--- config.mk ---
export PLATFORM = asap7
export DESIGN_NAME = mux_stream
export DESIGN_NICKNAME = d
export VERILOG_FILES = /design/src/rtl/mux_stream.sv
export SDC_FILE = /design/constraint.sdc
export NUM_CORES = 1
export LEC_CHECK = 0
export BUFFER_PORTS_ARGS = -buffer_cell BUFx2_ASAP7_75t_R
export CAP_MARGIN = 5
export CORE_MARGIN = 0.75
export CORE_UTILIZATION = 25
export CORNER = TC
export DETAILED_ROUTE_END_ITERATION = 10
export PLACE_DENSITY_LB_ADDON = 0.3
export SLEW_MARGIN = 5
export SYNTH_ARGS = -nofsm -noshare
export SYNTH_HDL_FRONTEND = slang
export SYNTH_SLANG_ARGS = --single-unit
--- constraint.sdc ---
# times in ps, capacitances in fF
create_clock -name clk -period 670 [get_ports clk]
set_clock_uncertainty 10 [all_clocks]
set_input_delay 67 -clock clk [delete_from_list [all_inputs] [get_ports clk]]
set_output_delay 67 -clock clk [all_outputs]
set_load 5 [all_outputs]
--- src/rtl/mux_stream.sv ---
// Registered N-to-1 stream multiplexer with fixed-select or round-robin arbitration.
// Define MUX_STREAM_PKT_LOCK_EN to add in_last/out_last and hold the grant for a whole packet.
module mux_stream #(
    parameter int WIDTH    = 8,
    parameter int CHANNELS = 4,
    parameter int SELW     = 2
) (
    input  logic                      clk,
    input  logic                      rst,
    input  logic                      mode,
    input  logic [SELW-1:0]           sel,
    input  logic [CHANNELS*WIDTH-1:0] in_data,
    input  logic [CHANNELS-1:0]       in_valid,
`ifdef MUX_STREAM_PKT_LOCK_EN
    input  logic [CHANNELS-1:0]       in_last,
    output logic                      out_last,
`endif
    output logic [CHANNELS-1:0]       in_ready,
    output logic [WIDTH-1:0]          out_data,
    output logic                      out_valid,
    input  logic                      out_ready,
    output logic [SELW-1:0]           out_chan
);

    localparam int NSEL = 1 << SELW;

    // Channel views padded to the full sel range so any index is in bounds.
    logic [WIDTH-1:0] ch_data [NSEL];
    logic [NSEL-1:0]  ch_valid;
`ifdef MUX_STREAM_PKT_LOCK_EN
    logic [NSEL-1:0]  ch_last;
`endif

    generate
        for (genvar gi = 0; gi < NSEL; gi++) begin : g_chan
            if (gi < CHANNELS) begin : g_real
                assign ch_data[gi]  = in_data[gi*WIDTH +: WIDTH];
                assign ch_valid[gi] = in_valid[gi];
`ifdef MUX_STREAM_PKT_LOCK_EN
                assign ch_last[gi]  = in_last[gi];
`endif
            end else begin : g_pad
                assign ch_data[gi]  = '0;
                assign ch_valid[gi] = 1'b0;
`ifdef MUX_STREAM_PKT_LOCK_EN
                assign ch_last[gi]  = 1'b0;
`endif
            end
        end
    endgenerate

    logic [WIDTH-1:0] out_data_q, out_data_d;
    logic             out_valid_q, out_valid_d;
    logic [SELW-1:0]  out_chan_q, out_chan_d;
    logic [SELW-1:0]  ptr_q, ptr_d;

    logic             rr_found;
    logic [SELW-1:0]  rr_idx;
    logic [SELW:0]    rr_sum;
    logic             grant_ok;
    logic [SELW-1:0]  grant_idx;
    logic             can_load;
    logic             load_en;
    logic             accept;
    logic             beat_last;

`ifdef MUX_STREAM_PKT_LOCK_EN
    typedef enum logic {
        ST_IDLE   = 1'b0,
        ST_LOCKED = 1'b1
    } lock_state_t;

    lock_state_t     state_q, state_d;
    logic [SELW-1:0] lock_chan_q, lock_chan_d;
    logic            out_last_q, out_last_d;
`endif

    // Round-robin search: first valid channel at or after ptr, wrapping.
    always_comb begin
        rr_found = 1'b0;
        rr_idx   = '0;
        rr_sum   = '0;
        for (int i = 0; i < CHANNELS; i++) begin
            rr_sum = {1'b0, ptr_q} + (SELW+1)'(i);
            if (rr_sum >= (SELW+1)'(CHANNELS)) begin
                rr_sum = rr_sum - (SELW+1)'(CHANNELS);
            end
            if (!rr_found && ch_valid[rr_sum[SELW-1:0]]) begin
                rr_found = 1'b1;
                rr_idx   = rr_sum[SELW-1:0];
            end
        end
    end

    always_comb begin
        grant_ok  = 1'b0;
        grant_idx = '0;
        if (mode) begin
            grant_ok  = rr_found;
            grant_idx = rr_idx;
        end else if ({1'b0, sel} < (SELW+1)'(CHANNELS)) begin
            grant_ok  = 1'b1;
            grant_idx = sel;
        end
`ifdef MUX_STREAM_PKT_LOCK_EN
        if (state_q == ST_LOCKED) begin
            grant_ok  = 1'b1;
            grant_idx = lock_chan_q;
        end
`endif
    end

    assign can_load = !out_valid_q || out_ready;
    assign load_en  = grant_ok && can_load && !rst;
    assign accept   = load_en && ch_valid[grant_idx];

`ifdef MUX_STREAM_PKT_LOCK_EN
    assign beat_last = ch_last[grant_idx];
`else
    assign beat_last = 1'b1;
`endif

    generate
        for (genvar gi = 0; gi < CHANNELS; gi++) begin : g_ready
            assign in_ready[gi] = load_en && (grant_idx == SELW'(gi));
        end
    endgenerate

    // Output register and arbitration pointer; a load and an unload on the same edge reloads.
    always_comb begin
        out_data_d  = out_data_q;
        out_valid_d = out_valid_q;
        out_chan_d  = out_chan_q;
        ptr_d       = ptr_q;
        if (accept) begin
            out_data_d  = ch_data[grant_idx];
            out_valid_d = 1'b1;
            out_chan_d  = grant_idx;
        end else if (out_ready) begin
            out_valid_d = 1'b0;
        end
        if (accept && mode && beat_last) begin
            if ({1'b0, grant_idx} + (SELW+1)'(1) >= (SELW+1)'(CHANNELS)) begin
                ptr_d = '0;
            end else begin
                ptr_d = grant_idx + SELW'(1);
            end
        end
    end

`ifdef MUX_STREAM_PKT_LOCK_EN
    always_comb begin
        state_d     = state_q;
        lock_chan_d = lock_chan_q;
        out_last_d  = out_last_q;
        if (accept) begin
            out_last_d = beat_last;
        end
        case (state_q)
            ST_IDLE: begin
                if (accept && !beat_last) begin
                    state_d     = ST_LOCKED;
                    lock_chan_d = grant_idx;
                end
            end
            ST_LOCKED: begin
                if (accept && beat_last) begin
                    state_d = ST_IDLE;
                end
            end
            default: state_d = ST_IDLE;
        endcase
    end

    always_ff @(posedge clk) begin
        if (rst) begin
            state_q     <= ST_IDLE;
            lock_chan_q <= '0;
            out_last_q  <= 1'b0;
        end else begin
            state_q     <= state_d;
            lock_chan_q <= lock_chan_d;
            out_last_q  <= out_last_d;
        end
    end

    assign out_last = out_last_q;
`endif

    always_ff @(posedge clk) begin
        if (rst) begin
            out_data_q  <= '0;
            out_valid_q <= 1'b0;
            out_chan_q  <= '0;
            ptr_q       <= '0;
        end else begin
            out_data_q  <= out_data_d;
            out_valid_q <= out_valid_d;
            out_chan_q  <= out_chan_d;
            ptr_q       <= ptr_d;
        end
    end

    assign out_data  = out_data_q;
    assign out_valid = out_valid_q;
    assign out_chan  = out_chan_q;

endmodule
==> results of run 1 <==
==> flip-flops by register name (all words and copies together) (netlist names) <==
register,cells
ptr_q,2
out_valid,1
out_chan,2
out_data,8
==> per-stage QoR <==
stage | total power [mW] | cells
4_1_cts | 0.09499 | 283
2_1_floorplan | 0.07461 | 174
6_report | 0.09424 | 283
3_5_place_dp | 0.08221 | 279
5_1_grt | 0.09786 | 283
3_3_place_gp | 0.08215 | 279
==> worst max-delay path: cells and delay by family, from the launching register on <==
family	cells	cell delay [ps]
AO/OA/AOI/OAI	2	154
buffers and inverters	3	83
flip-flops	1	84
AND/OR/NAND/NOR	2	72
==> cell type report <==
cell class	count	area share, %
Multi-Input combinational cell	121	58.17
Timing Repair Buffer	56	15.35
Clock buffer	4	1.096
Sequential cell	13	14.25
Inverter	21	3.673
Tap cell	68	7.456
==> routing by layer <==
metal | global-route usage (%) | up-vias | share of wire, %
M4 | 1.606 | 33 | 8.0
M2 | 12.97 | 922 | 44
M6 | 0 | 0 | 0
M5 | 2.263 | 0 | 5.1
M1 | - | 732 | -
M3 | 8.645 | 107 | 42
M7 | 0 | - | 0
==> logic make-up after synthesis <==
kind of cell | Yosys count
XOR/XNOR | 1
flip-flops | 13
AO/OA/AOI/OAI | 89
AND/OR/NAND/NOR | 31
buffers and inverters | 40
==> path summary, 6_finish.rpt <==
kind                             startpoint     endpoint  slack [ps]  cells after the start
worst min-delay path                    rst    out_valid          27                      2
worst max register to register     ptr_q[1]  out_data[1]         183                      7
worst max-delay path               ptr_q[1]  in_ready[1]         150                      7
worst min register to register  out_chan[0]  out_chan[0]          48                      1
==> power groups by stage <==
| stage | combinational (mW) | sequential [mW] | clock (mW) |
|---|---|---|---|
| after floorplan | 0.0455 | 0.0291 | 0 |
| after global placement | 0.0521 | 0.0300 | 0 |
| after detailed placement | 0.0523 | 0.0299 | 0 |
| after CTS | 0.0523 | 0.0290 | 0.0137 |
| after global routing | 0.0545 | 0.0291 | 0.0142 |
| final | 0.0518 | 0.0290 | 0.0134 |
==> synthesized netlist by cell type <==
library cell	instances	area share (%)
BUFx2	11	3.6
OA33x2	1	0.66
OR3x1	5	2.0
OAI21x1	3	1.6
AO32x1	1	0.53
XNOR2x2	1	0.73
BUFx3	2	0.79
AO31x2	9	9.5
NAND3x1	1	0.73
OA31x2	2	2.0
AOI21x1	21	11
AND4x1	1	0.46
NAND3x2	1	1.3
BUFx6f	6	4.0
OR2x2	6	2.4
INVx1	18	3.6
AOI211x1	10	7.9
AO211x2	2	2.1
OA211x2	30	16
INVx3	1	0.33
INVx2	2	0.53
OR4x1	2	0.92
AND3x1	10	4.0
DFFHQNx1	13	17
NOR2x1	1	0.40
OA21x2	6	2.8
AO21x1	4	1.6
NAND2x1	4	1.6
==> impl_metrics.toml, run 1 <==
[status]
status = "complete, no violations"

[pwr]
power.combinational.fraction_pct = 55.0
peakVddDrop_uv = 962.4
cellPowerDensity_mw_per_mm2 = 3544
internal-power_mw = 0.05605
power_leakage_nw = 19.27
p_seq_share_pct = 30.7
power_frac_clock_pct = 14.3
switching_share_pct = 40.50
switching_power_mw = 0.03816

[timing]
hold_ws_ps = 26.87
setup_viol = 0
hold_violations = 0
period_share_pct = 77.59
tns_ps = 0
setup_ws_ps = 150.1
fin_crit_ps = 519.9
timing.final.max_slew_violations = 0
rsz0062_at_grt = "no"
worst_pin_slew_ps = 218.4
relSlewSlack_pct = 31.76
fmaxAchievable_mhz = 1924

[detailed_routing]
via_per_inst = 6.339
vias = 1794
dr_wl_m3_um = 215
drtPass1Iterations = 4
drc_errors = 0
avgRoutedWirePerCell_um = 1.802
ant_nets = 0
drt-m2-wl_um = 226
wl_um = 510
wl_m4_um = 41
drt_iter0_drc = 70

[cells_and_area]
drive_gt1_share_pct = 56.28
fin_util_pct = 31.01
mostFrequentLayoutCell = "BUFx2"
fin_nets = 258
diodes = 0
syn_to_final_growth_pct = 20.39
seqCellArea_um2 = 3.791
layout_common_cells = "60 x BUFx2, 30 x OA211x2, 21 x AOI21x1"
final_cell_area_um2 = 26.59
fillers = 414
multi_input_area_um2 = 15.47

[floorplan]
num_rows = 34
core_um2 = 85.76
die_area_um2 = 118.8
initial_utilization_pct = 25.76
die_w_um = 10.90
die_h_um = 10.90
pin_count = 57

[flow_run]
max-cap-violations = 0

[grt]
grt_pass1_wl_um = 798
grt_overflow = 0
grt.total_usage_pct = 5.189
grt_max_degree = 25
grt_pass1_vias = 1691

[cts]
cts_tree = "done"
cts_buffer_depth = 2
cts_made_buffers = 3
cts_setup_buffers = 0
clk_latency_ps = 41
cts_hold_buffers = 0
h-tree-depth = 1
clkSinkCount = 13
cts_resized = 0
path_clk_slew_ps = 24
root_buffer = "BUFx2"

[logic_synthesis]
ys_warn_count = 1
synth_compound_area_share_pct = 55.58
synth.avg_cell_area_um2 = 0.1269
synthAdderAreaFrac_pct = 0
synth_comb_area_leader = "compound AO/OA/AOI/OAI gates"
synth_seq_cells = 13
syn_nets = 216
ys_seq_area_share_pct = 17.16
synth_cell_types = 28
synthXorXnorAreaFrac_pct = 0.7261
synthCells = 174
yosys.area_share.simple_pct = 13.73
syn_area_um2 = 22.09

[min_path]
hold_path.class = "primary input to flop"

[place]
dp_hpwl_um = 413.3
gp_congestion = 0.5291
portBuffers = 56
dp_slack_ps = 179.7
placed_cell_area_um2 = 26.30

[critical_path]
cp.arrival_ps = 443
required_ps = 593
worstPathCellList = "INVx3 > OR4x1 > OA21x2 > OAI21x1 > INVx1 > AND3x1 > BUFx2"
end_kind = "primary output"
critical-path-slowest-cell = "OAI21x1"
cp_max_fo = 24
cpPeakStageDelay_ps = 109
critPathLaunchType = "flop"
criticalPathCategory = "flop to primary output"
No activity file was read; power rests on OpenSTA's default activity.
==> run 2, diff against run 1 <==
clock period = 430 ps   (was 670 ps; I/O delays follow)
==> run 2 against run 1 <==
Against the previous run:
- worst hold slack got worse by 22 ps
- register-to-register slack worse by 140 ps
- combinational power is 62% higher
- total power rose by 59%
- global-route usage increased by 0.16 points
- largest power group unchanged
==> impl_metrics.toml, run 2 (same netlist as run 1, synthesis figures left out) <==
[critical_path]
worstReg2RegStart = "ptr_q[1]"
reg2reg_to = "out_data[2]"
rrSetupSlack_ps = 38
r2r_cells = 7
critPathLaunch = "ptr_q[1]"
end_kind = "primary output"
cp_max_fo = 19
criticalPathCategory = "flop to primary output"
cp.arrival_ps = 358
critPathLaunchType = "flop"
cp-endpoint = "in_ready[3]"
required_ps = 377

[floorplan]
die_area_um2 = 118.8
initial_utilization_pct = 25.76
core_um2 = 85.76
die_h_um = 10.90
pin_count = 57
num_rows = 34
die_w_um = 10.90

[cells_and_area]
drive_gt1_share_pct = 58.48
largest_reg_flops = 8
diodes = 0
finalNonFillerCells = 292
fillers = 441
syn_to_final_growth_pct = 24.16
fin_nets = 267
fin_util_pct = 31.98
mostFrequentLayoutCell = "BUFx2"
layout_common_cells = "60 x BUFx2, 30 x OA211x2, 21 x AOI21x1"

[timing]
fin_crit_ps = 410.6
fmaxAchievable_mhz = 2435
rsz0062_at_grt = "no"
setup_ws_ps = 19.38
tns_ps = 0
timing.final.max_slew_violations = 0
worst_pin_slew_ps = 82.38
hold_violations = 0
setup_viol = 0
relSlewSlack_pct = 74.26
period_share_pct = 95.49

[status]
status = "complete, no violations"

[grt]
grt.total_usage_pct = 5.347
grt_max_degree = 20
grt_overflow = 0
grt_pass1_vias = 1760
grt_pass1_wl_um = 828

[pwr]
switching_power_mw = 0.06021
power_frac_clock_pct = 14.0
peakVddDrop_uv = 1351
cellPowerDensity_mw_per_mm2 = 5452
power_leakage_nw = 20.65
p_seq_share_pct = 29.9
power.combinational.fraction_pct = 56.1
switching_share_pct = 40.27
internal-power_mw = 0.08929

[cts]
cts_made_buffers = 3
h-tree-depth = 1
path_clk_slew_ps = 24
root_buffer = "BUFx2"
cts_hold_buffers = 0
cts_tree = "done"
clkSinkCount = 13
cts_buffer_depth = 2
clk_latency_ps = 41

[detailed_routing]
drtPass1Iterations = 2
vias = 1841
ant_nets = 0
drc_errors = 0
drt_iter0_drc = 66
wl_um = 515
avgRoutedWirePerCell_um = 1.764
via_per_inst = 6.305

[min_path]
hold_path.class = "primary input to flop"
min_path_cells = 2

[place]
portBuffers = 56
dp_hpwl_um = 429.8
dp_slack_ps = 36.09
placed_cells = 285
gp_congestion = 0.5406

[flow_run]
max-cap-violations = 0
run 2: changes by cell type in the layout (fill, tap and decap cells not counted), sizes merged:
cell,previous run,this run
BUF,60,69
run 2: layout make-up:
class | count | area [µm²] | share of cell area (%)
timing repair buffer | 65 | 4.899 | 17.86
clock buffer | 4 | 0.2916 | 1.063
sequential | 13 | 3.805 | 13.88
tap | 68 | 1.983 | 7.230
multi-input combinational | 121 | 15.47 | 56.41
inverter | 21 | 0.9769 | 3.562
run 2: per-layer routing:
layer | wire [µm] | track usage, % | up-vias | share of wire, %
M1 | - | - | 750 | -
M2 | 229 | 12.96 | 966 | 44
M3 | 230 | 9.697 | 91 | 45
M4 | 28 | 1.138 | 34 | 5.4
M5 | 26 | 2.263 | 0 | 5.0
M6 | 0 | 0 | 0 | 0
M7 | 0 | 0 | - | 0
run 2: through the flow:
stage               total power, mW  instance area (µm²)  hold WS [ps]
global placement             0.1296                26.83         48.50
CTS                          0.1494                27.12         4.524
floorplan                    0.1162                22.09         27.71
global route                 0.1558                27.43         3.108
detailed placement           0.1297                26.83         48.20
finish                       0.1495                27.43         4.920
run 2: how the worst min path moves through the flow:
| stage | startpoint | end | slack [ps] |
|---|---|---|---|
| 2_1_floorplan | rst | out_valid | 28 |
| 3_3_place_gp | out_chan[0] | out_chan[0] | 48 |
| 3_5_place_dp | out_chan[1] | out_chan[1] | 48 |
| 4_1_cts | rst | out_valid | 5 |
| 5_1_grt | rst | out_valid | 3 |
| 6_report | rst | out_valid | 5 |
run 2: power groups by stage:
stage / sequential [mW] / combinational [mW] / clock [mW]
3_5_place_dp: 0.0463 / 0.0834 / 0
3_3_place_gp: 0.0463 / 0.0833 / 0
4_1_cts: 0.0448 / 0.0835 / 0.0211
6_report: 0.0447 / 0.0839 / 0.0209
5_1_grt: 0.0450 / 0.0884 / 0.0224
2_1_floorplan: 0.0454 / 0.0709 / 0
run 2: repair_timing:
action,in CTS,in global routing
endpoints found under the setup margin,0,2
resized for setup,0,2
setup buffers,0,3
run 2: critical path, stage by stage (launching register included):
cell and delay [ps]:
DFFHQNx1 81, INVx3 26, OA211x2 34, OA31x2 48, OAI21x1 42, INVx1 23
AND3x1 29, BUFx2 29
==> run 3, diff against run 2 <==
BUFFER_PORTS_ARGS = default   (was -buffer_cell BUFx2_ASAP7_75t_R)
DONT_BUFFER_PORTS = 1   (was default)
SLEW_MARGIN = default   (was 5)
==> run 3 against run 2 <==
Against the previous run:
- clock-buffer cell count unchanged
- wire length increased by 1.9%
- non-clock buffer count down 58
- critical endpoint is now in_ready[1]
==> impl_metrics.toml, run 3 (same netlist as run 1, synthesis figures left out) <==
[status]
status = "complete, no violations"

[cells_and_area]
syn_to_final_growth_pct = 4.619
fin_nets = 209
final_cell_area_um2 = 23.11
diodes = 0
fillers = 404
mostFrequentLayoutCell = "OA211x2"
drive_gt1_share_pct = 43.37
largest_reg_flops = 8
layout_common_cells = "30 x OA211x2, 21 x AOI21x1, 18 x INVx1"

[floorplan]
die_h_um = 10.90
die_w_um = 10.90
die_area_um2 = 118.8
pin_count = 57
initial_utilization_pct = 25.76
num_rows = 34
core_um2 = 85.76

[pwr]
switching_share_pct = 41.04
p_seq_share_pct = 33.1
power_frac_clock_pct = 15.8
switching_power_mw = 0.05605
power_leakage_nw = 15.73
internal-power_mw = 0.08049
cellPowerDensity_mw_per_mm2 = 5909
power.combinational.fraction_pct = 51.2
p_total_mw = 0.1366
peakVddDrop_uv = 1259

[timing]
rsz0062_at_grt = "no"
period_share_pct = 96.94
worst_pin_slew_ps = 121.0
timing.final.max_slew_violations = 0
setup_viol = 0
fmaxAchievable_mhz = 2399
fin_crit_ps = 416.8
hold_ws_ps = 1.202
relSlewSlack_pct = 62.17
hold_violations = 0
tns_ps = 0

[place]
gp_congestion = 0.5081
placed_cell_area_um2 = 22.74
portBuffers = 0
dp_hpwl_um = 414.7

[critical_path]
worstReg2RegStart = "ptr_q[0]"
reg2reg_to = "out_data[7]"
cp_max_fo = 19
required_ps = 377
r2r_cells = 8
critPathLaunch = "ptr_q[0]"
rrSetupSlack_ps = 47
criticalPathCategory = "flop to primary output"
end_kind = "primary output"
cp.arrival_ps = 364
critPathLaunchType = "flop"

[grt]
grtUsagem3_pct = 8.697
grt.total_usage_pct = 5.358
grt_pass1_wl_um = 803
top_usage_layer = "M2"
grt_pass1_vias = 1553
grt_overflow = 0
grt_use_m2_pct = 11.44
grt_max_degree = 21
grtUsagem4_pct = 3.479

[detailed_routing]
avgRoutedWirePerCell_um = 2.244
via_per_inst = 7.021
drt_iter0_drc = 64
wl_um = 525
ant_nets = 0
vias = 1643
drtPass1Iterations = 3
drc_errors = 0

[min_path]
hold_end = "out_valid"
hold_path.class = "primary input to flop"
worstHoldStart = "rst"
min_path_cells = 2

[cts]
clkSinkCount = 13
cts_tree = "done"
h-tree-depth = 1
clk_latency_ps = 42
cts_resized = 0
cts_made_buffers = 3
path_clk_slew_ps = 24
cts_buffer_depth = 2
root_buffer = "BUFx2"

[flow_run]
max-cap-violations = 0
==> run 3: power groups by stage <==
| stage | clock [mW] | sequential [mW] | combinational (mW) |
|---|---|---|---|
| 6_report | 0.0215 | 0.0451 | 0.0699 |
| 5_1_grt | 0.0230 | 0.0454 | 0.0737 |
| 4_1_cts | 0.0216 | 0.0452 | 0.0705 |
| 3_5_place_dp | 0 | 0.0467 | 0.0700 |
| 3_3_place_gp | 0 | 0.0467 | 0.0699 |
| 2_1_floorplan | 0 | 0.0454 | 0.0709 |
==> run 3: how the worst max path moves through the flow <==
stage | cells past startpoint | endpoint | slack, ps
after floorplan | 8 | in_ready[0] | 57
after global placement | 8 | out_data[0] | 50
after detailed placement | 7 | out_data[4] | 52
after CTS | 6 | in_ready[1] | 16
after global routing | 6 | in_ready[1] | 1
final | 6 | in_ready[1] | 13
==> run 3: cell type report <==
cell class / count / area [µm²] / share of cell area (%)
clock buffer: 4 / 0.2916 / 1.262
tap: 68 / 1.983 / 8.580
multi-input combinational: 121 / 15.47 / 66.94
timing repair buffer: 7 / 0.5978 / 2.587
sequential: 13 / 3.791 / 16.40
inverter: 21 / 0.9769 / 4.227
==> run 3: worst max-delay path, cell delays in order (launching register included) <==
cell	delay, ps
DFFHQNx1	96
AO21x1	41
NAND2x1	17
AND3x1	28
AO32x1	30
BUFx3	47
AND3x1	57
==> run 3: what timing repair did <==
action	in CTS	in global routing
endpoints found under the hold margin	3	0
setup buffers	0	0
hold buffers	1	0
==> run 3: routing by layer <==
metal	wire (µm)	vias up
M7	0	-
M6	0	0
M5	40	0
M4	70	36
M3	209	102
M2	205	871
M1	-	634
==> run 3: through the flow <==
step | std cells | setup slack (ps) | utilization, %
after floorplan | 174 | 57.39 | -
after global placement | 229 | 50.12 | 26.52
after detailed placement | 229 | 52.08 | 26.52
after CTS | 234 | 15.68 | 26.95
after global routing | 234 | 1.345 | 26.95
final | 234 | 13.17 | 26.95
